[src/rtl/div_seq_if.sv]
`default_nettype none
// ============================================================================
// Module      : div_seq_if
// Description : Request/response bundle between the EX stage and the
//               sequential divider (operands, control, result, stall).
// Revision    : 1.0 - initial release
// ============================================================================
interface div_seq_if #(
    parameter int DATA_W = 32
);
    logic                  start_i;
    logic                  annul_i;
    logic                  signed_div_i;
    logic [DATA_W-1:0]     opdata1_i;
    logic [DATA_W-1:0]     opdata2_i;
    logic [2*DATA_W-1:0]   result_o;
    logic                  ready_o;
    logic                  stall_req_o;

    // Pipeline side: issues requests, consumes the result
    modport master (
        output start_i,
        output annul_i,
        output signed_div_i,
        output opdata1_i,
        output opdata2_i,
        input  result_o,
        input  ready_o,
        input  stall_req_o
    );

    // Divider side
    modport slave (
        input  start_i,
        input  annul_i,
        input  signed_div_i,
        input  opdata1_i,
        input  opdata2_i,
        output result_o,
        output ready_o,
        output stall_req_o
    );
endinterface
`default_nettype wire

[src/rtl/div_seq.sv]
`default_nettype none
// ============================================================================
// Module      : div_seq
// Description : Multi-cycle restoring divider (DIV / DIVU), one quotient bit
//               per cycle, result {remainder, quotient}, with annul support.
// Revision    : 1.0 - initial release
// ============================================================================
module div_seq #(
    parameter int DATA_W = 32
) (
    input  wire logic  clk,
    input  wire logic  rst,     // asynchronous, active-low
    div_seq_if.slave   bus
);

    localparam int CNT_W = $clog2(DATA_W) + 1;

    localparam logic [1:0] S_FREE    = 2'd0;
    localparam logic [1:0] S_BY_ZERO = 2'd1;
    localparam logic [1:0] S_ON      = 2'd2;
    localparam logic [1:0] S_END     = 2'd3;

    localparam logic [CNT_W-1:0] C_LAST_STEP = CNT_W'(DATA_W - 1);
    localparam logic [CNT_W-1:0] C_CNT_ONE   = CNT_W'(1);

    logic [1:0]          state_q, state_d;
    logic [CNT_W-1:0]    cnt_q, cnt_d;
    logic [DATA_W-1:0]   rem_q, rem_d;     // partial remainder
    logic [DATA_W-1:0]   quo_q, quo_d;     // dividend bits shift out, quotient bits shift in
    logic [DATA_W-1:0]   dvs_q, dvs_d;     // divisor magnitude
    logic                neg_quo_q, neg_quo_d;
    logic                neg_rem_q, neg_rem_d;
    logic [2*DATA_W-1:0] result_q, result_d;
    logic                ready_q, ready_d;

    logic                w_accept;
    logic                w_div_zero;
    logic [DATA_W-1:0]   w_mag1;
    logic [DATA_W-1:0]   w_mag2;
    logic [DATA_W:0]     w_shift;
    logic [DATA_W:0]     w_diff;
    logic [DATA_W-1:0]   w_rem_step;
    logic [DATA_W-1:0]   w_quo_step;
    logic [DATA_W-1:0]   w_rem_fix;
    logic [DATA_W-1:0]   w_quo_fix;
    logic                w_stall;

    // A request is taken only when it is not being flushed in the same cycle
    assign w_accept   = bus.start_i && !bus.annul_i;
    assign w_div_zero = (bus.opdata2_i == '0);

    // Operand magnitudes: negate negative operands in signed mode
    assign w_mag1 = (bus.signed_div_i && bus.opdata1_i[DATA_W-1]) ? (~bus.opdata1_i + 1'b1)
                                                                    : bus.opdata1_i;
    assign w_mag2 = (bus.signed_div_i && bus.opdata2_i[DATA_W-1]) ? (~bus.opdata2_i + 1'b1)
                                                                    : bus.opdata2_i;

    // One restoring step; the difference is kept DATA_W+1 bits so its MSB is the borrow
    assign w_shift    = {rem_q, quo_q[DATA_W-1]};
    assign w_diff     = w_shift - {1'b0, dvs_q};
    assign w_rem_step = w_diff[DATA_W] ? w_shift[DATA_W-1:0] : w_diff[DATA_W-1:0];
    assign w_quo_step = {quo_q[DATA_W-2:0], ~w_diff[DATA_W]};

    // Sign fixup on the final step: truncating division, remainder follows dividend
    assign w_quo_fix = neg_quo_q ? (~w_quo_step + 1'b1) : w_quo_step;
    assign w_rem_fix = neg_rem_q ? (~w_rem_step + 1'b1) : w_rem_step;

    // FSM state register
    always_ff @(posedge clk or negedge rst) begin
        if (!rst) begin
            state_q <= S_FREE;
        end else begin
            state_q <= state_d;
        end
    end

    // FSM next-state decode
    always_comb begin
        state_d = state_q;
        case (state_q)
            S_FREE: begin
                if (w_accept) begin
                    state_d = w_div_zero ? S_BY_ZERO : S_ON;
                end
            end
            S_BY_ZERO: begin
                state_d = bus.annul_i ? S_FREE : S_END;
            end
            S_ON: begin
                if (bus.annul_i) begin
                    state_d = S_FREE;
                end else if (cnt_q == C_LAST_STEP) begin
                    state_d = S_END;
                end
            end
            S_END: begin
                if (!bus.start_i) begin
                    state_d = S_FREE;
                end
            end
            default: state_d = S_FREE;
        endcase
    end

    // FSM outputs: stall the pipeline while a divide is requested or running
    always_comb begin
        w_stall = 1'b0;
        if (rst && !bus.annul_i) begin
            case (state_q)
                S_FREE:    w_stall = bus.start_i;
                S_BY_ZERO: w_stall = 1'b1;
                S_ON:      w_stall = 1'b1;
                default:   w_stall = 1'b0;
            endcase
        end
    end

    // Datapath next-state: operand capture, iteration, result load/clear
    always_comb begin
        cnt_d     = cnt_q;
        rem_d     = rem_q;
        quo_d     = quo_q;
        dvs_d     = dvs_q;
        neg_quo_d = neg_quo_q;
        neg_rem_d = neg_rem_q;
        result_d  = result_q;
        ready_d   = ready_q;
        case (state_q)
            S_FREE: begin
                if (w_accept && !w_div_zero) begin
                    cnt_d     = '0;
                    rem_d     = '0;
                    quo_d     = w_mag1;
                    dvs_d     = w_mag2;
                    neg_quo_d = bus.signed_div_i &&
                                (bus.opdata1_i[DATA_W-1] ^ bus.opdata2_i[DATA_W-1]);
                    neg_rem_d = bus.signed_div_i && bus.opdata1_i[DATA_W-1];
                end
            end
            S_BY_ZERO: begin
                if (!bus.annul_i) begin
                    result_d = '0;
                    ready_d  = 1'b1;
                end
            end
            S_ON: begin
                if (!bus.annul_i) begin
                    rem_d = w_rem_step;
                    quo_d = w_quo_step;
                    cnt_d = cnt_q + C_CNT_ONE;
                    if (cnt_q == C_LAST_STEP) begin
                        cnt_d    = cnt_q;
                        result_d = {w_rem_fix, w_quo_fix};
                        ready_d  = 1'b1;
                    end
                end
            end
            S_END: begin
                if (!bus.start_i) begin
                    result_d = '0;
                    ready_d  = 1'b0;
                end
            end
            default: begin
                result_d = '0;
                ready_d  = 1'b0;
            end
        endcase
    end

    // Datapath registers
    always_ff @(posedge clk or negedge rst) begin
        if (!rst) begin
            cnt_q     <= '0;
            rem_q     <= '0;
            quo_q     <= '0;
            dvs_q     <= '0;
            neg_quo_q <= 1'b0;
            neg_rem_q <= 1'b0;
            result_q  <= '0;
            ready_q   <= 1'b0;
        end else begin
            cnt_q     <= cnt_d;
            rem_q     <= rem_d;
            quo_q     <= quo_d;
            dvs_q     <= dvs_d;
            neg_quo_q <= neg_quo_d;
            neg_rem_q <= neg_rem_d;
            result_q  <= result_d;
            ready_q   <= ready_d;
        end
    end

    assign bus.result_o    = result_q;
    assign bus.ready_o     = ready_q;
    assign bus.stall_req_o = w_stall;

endmodule
`default_nettype wire

[src/flat_wrapper.sv]
// flat-port wrapper written by rule: the top's interface ports become plain ports
module div_seq_flat 
#(
    parameter int DATA_W = 32
)
  (clk, rst, bus_start_i, bus_annul_i, bus_signed_div_i, bus_opdata1_i, bus_opdata2_i, bus_result_o, bus_ready_o, bus_stall_req_o);
  div_seq_if #(.DATA_W(DATA_W)) bus_i ();
  input  wire logic clk;
  input  wire logic rst;
  input wire logic [$bits(bus_i.start_i)-1:0] bus_start_i;
  input wire logic [$bits(bus_i.annul_i)-1:0] bus_annul_i;
  input wire logic [$bits(bus_i.signed_div_i)-1:0] bus_signed_div_i;
  input wire logic [$bits(bus_i.opdata1_i)-1:0] bus_opdata1_i;
  input wire logic [$bits(bus_i.opdata2_i)-1:0] bus_opdata2_i;
  output wire logic [$bits(bus_i.result_o)-1:0] bus_result_o;
  output wire logic [$bits(bus_i.ready_o)-1:0] bus_ready_o;
  output wire logic [$bits(bus_i.stall_req_o)-1:0] bus_stall_req_o;
  assign bus_i.start_i = bus_start_i;
  assign bus_i.annul_i = bus_annul_i;
  assign bus_i.signed_div_i = bus_signed_div_i;
  assign bus_i.opdata1_i = bus_opdata1_i;
  assign bus_i.opdata2_i = bus_opdata2_i;
  assign bus_result_o = bus_i.result_o;
  assign bus_ready_o = bus_i.ready_o;
  assign bus_stall_req_o = bus_i.stall_req_o;
  div_seq #(.DATA_W(DATA_W)) u_core (.clk(clk), .rst(rst), .bus(bus_i));
endmodule
[config.mk]
export PLATFORM = asap7
export DESIGN_NAME = div_seq_flat
export DESIGN_NICKNAME = d
export VERILOG_FILES = /design/src/rtl/div_seq_if.sv /design/src/rtl/div_seq.sv /design/src/flat_wrapper.sv
export SDC_FILE = /design/constraint.sdc
export NUM_CORES = 1
export LEC_CHECK = 0
export ABC_AREA = 1
export BUFFER_PORTS_ARGS = -buffer_cell BUFx4_ASAP7_75t_R
export CAP_MARGIN = 40
export CORE_ASPECT_RATIO = 1.1
export CORE_MARGIN = 1.2
export CORE_UTILIZATION = 32
export CORNER = BC
export DETAILED_ROUTE_END_ITERATION = 12
export REMOVE_ABC_BUFFERS = 1
export SLEW_MARGIN = 20
export SYNTH_ARGS = -nofsm -noshare
export SYNTH_HDL_FRONTEND = slang
export SYNTH_SLANG_ARGS = --single-unit
[constraint.sdc]
# times in ps, capacitances in fF
create_clock -name clk -period 330 [get_ports clk]
set_input_delay 66 -clock clk [delete_from_list [all_inputs] [get_ports clk]]
set_output_delay 66 -clock clk [all_outputs]
set_load 5 [all_outputs]
-- After elaboration in Yosys (flattened, before gate mapping)
Cells that the tools add are included.
- add/subtract/negate cells: 6
- reductions and logical operators: 18
- bitwise operators: 6
- eq/ne operators: 12
- mux-type cells: 34
- operators with widths (cell ; count):
    $mux 32 ; 9
    $mux 64 ; 4
    $pmux 64 s3 ; 1
    $add 32x1->32 const B ; 4
    $not 32->32 ; 4
    $pmux 32 s2 ; 2
    $sub 33x32->33 ; 1
    $logic_not 32->1 ; 1
    $mux 6 ; 3
    $mux 2 ; 6
    $pmux 6 s2 ; 1
    $ne 2x2->1 const B ; 4
    $pmux 2 s4 ; 1
    $add 6x1->6 const B ; 1
    $eq 6x5->1 const B ; 1
    $logic_and 1x1->1 ; 6
    $ne 2x1->1 const B ; 3
    $reduce_and 3->1 ; 2
    $mux 1 ; 5
    $reduce_and 5->1 ; 1
    $eq 2x2->1 const B ; 2
    $reduce_and 4->1 ; 1
    $ne 3x2->1 const B ; 1
    $pmux 1 s3 ; 1
    other kinds (10) ; 11
- output and inout port bits: 66
- word-level logic and storage cells: 85
- register bits: 171
- bits of input ports: 69

-- Depth between registers and ports, before layout
Gate-level depths: netlist (run 1).
- word-level depth: 8
- depth in mapped cells: 22
- mapped depth without buffers: 21

-- Worst setup path after synthesis (run 1)
OpenSTA, ideal clock, no wires.
- kind: register to register
- start point: register u_core.quo_q[31]
- end point: register u_core.result_q[43], in the netlist u_core.bus.result_o[43]
- arrival time: 366.6 ps
- buffers on the path: 2
- cell stages (with the launch flop): 23
- slack: -51.9 ps
- path through: DFFASRHQNx1 BUFx2 INVx1 NOR2x1 FAx1 INVx1 NOR2x1 OAI21x1 OAI21x1 AOI21x1 OAI21x1 NAND2x1 BUFx3 AOI21x1 NOR2x1 NAND2x1 NOR2x1 NOR2x1 INVx1 NAND2x1 OAI21x1 AO21x1 OAI21x1
- word-level cells in the longest chain between the ends: 8
- RTL lines (element ; line ; source):
    start: declaration ; div_seq.sv:29 ; logic [DATA_W-1:0] quo_q, quo_d;
    start signal: assignment ; div_seq.sv:185 ; quo_q <= quo_d;
    $sub 33x32->33 ; div_seq.sv:60 ; assign w_diff = w_shift - {1'b0, dvs_q};
    $mux 32 * ; div_seq.sv:61 ; assign w_rem_step = w_diff[DATA_W] ? w_shift[DATA_W-1:0] : w_diff[DATA_W-1:0];
    $not 32->32 ; div_seq.sv:66 ; assign w_rem_fix = neg_rem_q ? (~w_rem_step + 1'b1) : w_rem_step;
    $add 32x1->32 ; div_seq.sv:66 ;
    $mux 32 * ; div_seq.sv:66 ;
    $mux 64 * ; div_seq.sv:151 ; if (cnt_q == C_LAST_STEP) begin
    $mux 64 * ; div_seq.sv:147 ; if (!bus.annul_i) begin
    $pmux 64 s3 * ; div_seq.sv:128 ; case (state_q)
    end signal: assignment ; div_seq.sv:189 ; result_q <= result_d;
    end: declaration ; div_seq.sv:33 ; logic [2*DATA_W-1:0] result_q, result_d;
Mark *: on every way between the ends. The rest lies on a longest branch, timed or not. The select of a mux whose other input is x is not followed.
A chain may end at the register's enable or synchronous reset.

-- Worst setup path in the final report (run 1)
- start point: register u_core.dvs_q[19]
- end point: register u_core.result_q[53], in the netlist u_core.bus.result_o[53]
- word-level cells in the longest chain between the ends: 8
- RTL lines (element ; line ; source):
    start: declaration ; div_seq.sv:30 ; logic [DATA_W-1:0] dvs_q, dvs_d;
    start signal: assignment ; div_seq.sv:186 ; dvs_q <= dvs_d;
    $sub 33x32->33 * ; div_seq.sv:60 ;
    $mux 32 * ; div_seq.sv:61 ;
    $not 32->32 ; div_seq.sv:66 ;
    $add 32x1->32 ; div_seq.sv:66 ;
    $mux 32 * ; div_seq.sv:66 ;
    $mux 64 * ; div_seq.sv:151 ;
    $mux 64 * ; div_seq.sv:147 ;
    $pmux 64 s3 * ; div_seq.sv:128 ;
Marks and branches as above.

==> flow_metrics.tcl, run 1 <==
set metrics [dict create \
    status "complete, but fails checks" \
    violations "setup timing" \
    critPathRequiredTime_ps 379 \
    worst_pin_slew_ps 162 \
    critical_path.top_delay_family "simple AND/OR/NAND/NOR gates" \
    synthArstFlopShare_pct 100 \
    grt_pass1_vias 18400 \
    areaGrowthSynthToFinish_pct 34.1 \
    wl_per_cell_um 2.13 \
    synth_seq_cells 171 \
    layout-drive-gt1-share_pct 37.4 \
    first_pass_iters 4 \
    skew_ps 7.76 \
    dr.first_iter.drc_count 247 \
    critical_path.max_fanout 16 \
    clk_pin_slew_ps 11 \
    period_share_pct 113 \
    syn_avg_cell_area_um2 0.119 \
    critPathArrivalTime_ps 422 \
    slowest_delay_ps 55 \
    grt_max_degree 66 \
    cts_sinks 171 \
    hold_viol_final 0 \
    die_w_um 28.4 \
    grt_pass1_wl_mm 9.74 \
    cts_root_buf "BUFx8" \
    synth.cell_area_um2 237 \
    io_buffers 134 \
    yosysWarnings 1 \
    gr-usage-all-layers_pct 8.79 \
    ios 135 \
    die-area_um2 879 \
    synth_flop_cell "DFFASRHQNx1" \
    rows 105 \
    fin_cells 2996 \
    fmax_ghz 2.67 \
    start_kind "register" \
    ant_nets 0 \
    nNetsFinal 2790 \
    yosysTopAreaCellShare_pct 27.3 \
    overflow 0 \
    hp-class "in2async" \
    start_util_pct 32.3 \
    vias 19400 \
    synth_seq_area_share_pct 27.3 \
    fin_crit_ps 374 \
    criticalPathCategory "reg2reg" \
    dp.cells 2900 \
    die_h_um 31.0 \
    ys_types 39 \
    path_cells "XOR2x2 > NOR2x2 > AOI21x1 > OAI21x1 > AOI21x1 > BUFx6f > BUFx6f > NAND3x2 > BUFx6f > AOI21x1 > NOR2x1 > NAND2x1 > NOR2x1 > BUFx3 > NAND2x1 > OAI21x1 > NAND2x1 > OAI21x1 > OAI21x1" \
    htreeDepth 4 \
    yosysTopAreaCell "DFFASRHQNx1" \
    setup_ws_ps -43.9 \
    via_per_inst 6.49 \
    clkLatencyLatePin_ps 67 \
    maxCapViolations 0 \
    cp_num_buf_inv 4 \
    drc 0 \
    yosys-top-cells-area "DFFASRHQNx1 (27%), NAND2x1 (12%), NOR2x1 (8.6%)" \
    design_area_um2 318 \
    rsz0062_at_grt "true" \
    setup_violations 62 \
    dp_hpwl_mm 5.18 \
    critPathSlowestCell "DFFASRHQNx1" \
    post-place-ws_ps -50.9 \
    cts_tree "done" \
    hold_buffers 0 \
    worstSetupEndpointType "register" \
    crit_top_cell "OAI21x1" \
    core_um2 735 \
    numCtsBuffers 17 \
    postPlaceCellArea_um2 299 \
    routed_wl_mm 6.39 \
    setup_tns_ps -1689 \
    cts_buffer_depth 2 \
    n_antenna_cell 0 \
    gp_congestion 0.585 \
    finalMaxSlewViolations 0 \
    synthCells 1995 \
    slew_headroom_pct 49.4 \
]
[timing repair]
action / 4_1_cts / 5_1_grt
setup endpoints to repair: 64 / 101
pin swaps: 102 / 105
setup buffers: 37 / 40
cloned: 2 / 1
gates resized for setup: 64 / 52
endpoints found under the hold margin: 0 / 0
[worst reg2reg max path: stages (launching register included)]
cell         delay, ps
DFFASRHQNx1         55
XOR2x2              36
NOR2x2              12
AOI21x1             15
OAI21x1             11
AOI21x1             17
BUFx6f              19
BUFx6f              13
NAND3x2             12
BUFx6f              25
AOI21x1             16
NOR2x1              15
NAND2x1             17
NOR2x1              14
BUFx3               16
NAND2x1             10
OAI21x1             17
NAND2x1             21
OAI21x1             10
OAI21x1             11
[metal layers]
metal | GRT usage (%) | vias up | wire length [um]
M7 | 0 | - | 0
M6 | 0 | 0 | 0
M5 | 1.80 | 0 | 129
M4 | 2.06 | 96 | 505
M3 | 19.6 | 829 | 3470
M2 | 18.8 | 10800 | 2280
M1 | - | 7675 | -
[cell type report]
class                           instances  area (um2)
Clock buffer                           24        6.71
Multi-Input combinational cell       1450         157
Clock inverter                          8        1.46
Inverter                              292        13.1
Tie cell                              171        7.48
Tap cell                              263        7.67
Timing Repair Buffer                  617        60.4
Fill cell                            3714         416
Sequential cell                       171        64.8
[path summary, 6_finish.rpt]
path | start | slack [ps] | cells after the start | endpoint
worst min-delay path | rst | 10 | 1 | u_core.bus.result_o[58]
worst max register to register | u_core.dvs_q[19] | -44 | 19 | u_core.bus.result_o[53]
min in group clk | bus_opdata2_i[26] | 29 | 3 | u_core.dvs_q[26]
worst min register to register | u_core.cnt_q[5] | 38 | 1 | u_core.cnt_q[5]
max in group asynchronous | rst | 221 | 2 | u_core.rem_q[13]
worst max-delay path | u_core.dvs_q[19] | -44 | 19 | u_core.bus.result_o[53]
[state kept, by name, indices dropped and copies added (netlist names)]
signal,flops
u_core.bus.ready_o,1
u_core.dvs_q,32
u_core.rem_q,32
u_core.neg_quo_q,1
u_core.state_q,2
u_core.cnt_q,6
u_core.neg_rem_q,1
u_core.quo_q,32
u_core.bus.result_o,64
[cells by family after synthesis]
family / Yosys count / share of synthesized area, %
AOI/OAI and AO/OA: 524 / 24.4
xor gates and xnor gates: 122 / 8.24
adders and majority gates: 1 / 0.0860
buffers and inverters: 373 / 8.19
DFF: 171 / 27.3
other: 1 / 0.0184
and+or+nand+nor: 803 / 31.7
[synthesized netlist by cell type (5+ instances only)]
cell type    instances
NAND2x1            329
INVx1              285
NOR2x1             234
DFFASRHQNx1        171
OAI21x1            151
AOI21x1            120
AO21x1             117
XOR2x2              91
OA21x2              71
BUFx2               67
AND2x2              53
AND3x1              48
OR3x1               34
XNOR2x2             31
OAI22x1             27
NOR2x2              21
AO32x1              17
NAND3x1             17
NAND2x2             16
NOR3x1              14
OR4x1               11
AND4x1              10
OR2x2                9
AO22x1               8
BUFx3                8
INVx2                6
OR5x1                5
[placed cells by master (no fill, tap or decap), types with 51 or more instances in the layout]
| cell | Yosys | layout |
|---|---|---|
| OAI21x1 | 151 | 151 |
| AOI21x1 | 120 | 120 |
| AND2x2 | 53 | 51 |
| AO21x1 | 117 | 114 |
| DFFASRHQNx1 | 171 | 171 |
| NAND2x1 | 329 | 307 |
| XOR2x2 | 91 | 91 |
| BUFx4 | 0 | 134 |
| NOR2x1 | 234 | 213 |
| TIEHIx1 | 1 | 171 |
| OA21x2 | 71 | 71 |
| BUFx3 | 8 | 412 |
| BUFx6f | 4 | 69 |
| INVx1 | 285 | 273 |
[stage by stage]
stage / hold WS, ps / utilization, %
6_report: 10.2 / 43.3
5_1_grt: 8.58 / 43.3
4_1_cts: 8.97 / 42.6
3_5_place_dp: 38.0 / 40.7
3_3_place_gp: 36.9 / 40.6
2_1_floorplan: 35.4 / -
Power of run 1 is left out: the tool's default activity adds up to more than one toggle a clock period on the data nets, which glitch-free logic cannot reach.
==> inputs of run 2 (changes only) <==
==> constraint.sdc (replaced) <==
# times in ps, capacitances in fF
create_clock -name clk -period 330 [get_ports clk]
set_input_delay 82.5 -clock clk [delete_from_list [all_inputs] [get_ports clk]]
set_output_delay 82.5 -clock clk [all_outputs]
set_load 5 [all_outputs]
==> run 2 against run 1 <==
  * Hold slack improved by 12 ps
  * Sequential share of layout area about the same
  * Sequential cell count unchanged
  * Critical path type unchanged
  * Clock-buffer cell count decreased by 4
  * Global-route usage rose by 0.13 points
  * Routed wire length grew 1.1%
  * Register-to-register slack got worse by 11 ps
  * Core utilization about the same
  * Critical path depth up 2
  * The run still ends with setup timing unresolved
  * Clock skew fell by 0.36 ps
  * Cell area shrank 0.11%
==> flow_metrics.tcl, run 2 (same netlist as run 1, synthesis figures left out) <==
set metrics [dict create \
    slowest_delay_ps 51 \
    clk_pin_slew_ps 15 \
    die_h_um 31.0 \
    grt_pass1_vias 18400 \
    start_kind "register" \
    start_util_pct 32.3 \
    period_share_pct 117 \
    layout_common_cells "BUFx3 (413), NAND2x1 (311), INVx1 (272)" \
    core_um2 735 \
    slew_headroom_pct 47.0 \
    cts_buffer_depth 2 \
    worst_pin_slew_ps 170 \
    ios 135 \
    hp-class "in2async" \
    skew_ps 7.40 \
    reg2reg_to "u_core.bus.result_o[52]" \
    setup_ws_ps -54.9 \
    fin_cells 2993 \
    via_per_inst 6.52 \
    grt_pass1_wl_mm 9.87 \
    first_pass_iters 4 \
    numCtsBuffers 17 \
    cts_root_buf "BUFx8" \
    grt_max_degree 44 \
    n_antenna_cell 0 \
    ant_nets 0 \
    fillers 3767 \
    r2r-start "u_core.rem_q[17]" \
    critPathSlowestCell "DFFASRHQNx1" \
    criticalPathCategory "reg2reg" \
    multi_input_area_um2 156 \
    gp_congestion 0.583 \
    cts_sinks 171 \
    maxCapViolations 0 \
    critPathArrivalTime_ps 429 \
    critPathRequiredTime_ps 374 \
    cts_tree "done" \
    regArea_um2 64.8 \
    routed_wl_mm 6.46 \
    path_cells "XOR2x2 > NOR2x2 > BUFx6f > NAND2x2 > NOR2x2 > NAND2x2 > BUFx3 > AOI21x1 > OAI21x1 > BUFx6f > BUFx6f > AOI21x1 > NOR2x1 > BUFx6f > NAND2x2 > INVx1 > NAND2x1 > OAI21x1 > NAND2x1 > AND2x2 > OAI22x1" \
    finalMaxSlewViolations 0 \
    htreeDepth 4 \
    post-place-ws_ps -65.7 \
    worstSetupEndpointType "register" \
    largest_reg_flops 64 \
    io_buffers 134 \
    ff2ff_setup_slack_ps -55 \
    wl_per_cell_um 2.16 \
    crit_top_cell "BUFx6f" \
    drc 0 \
    worstRegToRegCells 21 \
    rsz0062_at_grt "true" \
    die_w_um 28.4 \
    nNetsFinal 2789 \
    vias 19500 \
    violations "setup timing" \
    hold_buffers 0 \
    status "complete, but fails checks" \
    setup_violations 67 \
    critical_path.max_fanout 8 \
    final_common_cell "BUFx3" \
    layout-drive-gt1-share_pct 37.1 \
    clkLatencyLatePin_ps 65 \
    die-area_um2 879 \
    overflow 0 \
    gr-usage-all-layers_pct 8.92 \
    fin_crit_ps 385 \
    areaGrowthSynthToFinish_pct 34.0 \
    dp.cells 2911 \
    dp_hpwl_mm 5.24 \
    fmax_ghz 2.60 \
    rows 105 \
    dr.first_iter.drc_count 262 \
    hold_viol_final 0 \
]
==> run 2: final cells by class <==
class / count / share of cell area, %
Clock buffer: 20 / 1.87
Clock inverter: 10 / 0.504
Inverter: 292 / 4.13
Multi-Input combinational cell: 1450 / 49.1
Sequential cell: 171 / 20.4
Tap cell: 263 / 2.41
Tie cell: 171 / 2.35
Timing Repair Buffer: 616 / 19.2
==> run 2: worst max-delay path: cells and delay by family, from the launching register on <==
family / cells / cell delay (ps)
simple gates: 9 / 114
buf+inv: 6 / 95
compound gates: 5 / 62
flops: 1 / 51
xor+xnor: 1 / 33
==> run 2: worst max-delay path by stage <==
stage	start	endpoint	cells after the start
after floorplan	bus_opdata2_i[4]	u_core.cnt_q[0]	14
after global placement	bus_opdata2_i[4]	u_core.cnt_q[0]	16
after detailed placement	bus_opdata2_i[4]	u_core.quo_q[8]	15
after CTS	u_core.quo_q[31]	u_core.bus.result_o[56]	22
after global routing	u_core.quo_q[31]	u_core.bus.result_o[56]	22
final	u_core.rem_q[17]	u_core.bus.result_o[52]	21
==> run 2: metrics by stage <==
| stage | TNS, ps | hold slack, ps | instance area [um2] | utilization (%) |
|---|---|---|---|---|
| 3_3_place_gp | -7268 | 37.2 | 299 | 40.7 |
| 4_1_cts | -1669 | 20.0 | 313 | 42.6 |
| 3_5_place_dp | -7669 | 37.3 | 300 | 40.9 |
| 2_1_floorplan | -48206 | 35.4 | 238 | - |
| 5_1_grt | -2736 | 19.7 | 318 | 43.3 |
| 6_report | -1878 | 21.8 | 318 | 43.3 |
==> run 2: metal layers <==
layer / wire (um) / GRT usage (%) / vias to the layer above
M2: 2290 / 19.0 / 10900
M3: 3510 / 19.9 / 829
M1: - / - / 7672
M7: 0 / 0 / -
M5: 152 / 2.05 / 0
M4: 504 / 2.06 / 112
M6: 0 / 0 / 0
==> run 2: timing repair <==
action,CTS,global route
setup buffers,35,27
pin swaps,69,109
gates cloned,2,0
resized for setup,45,64
endpoints found under the setup margin,77,100
Power of run 2 is left out for the same reason.
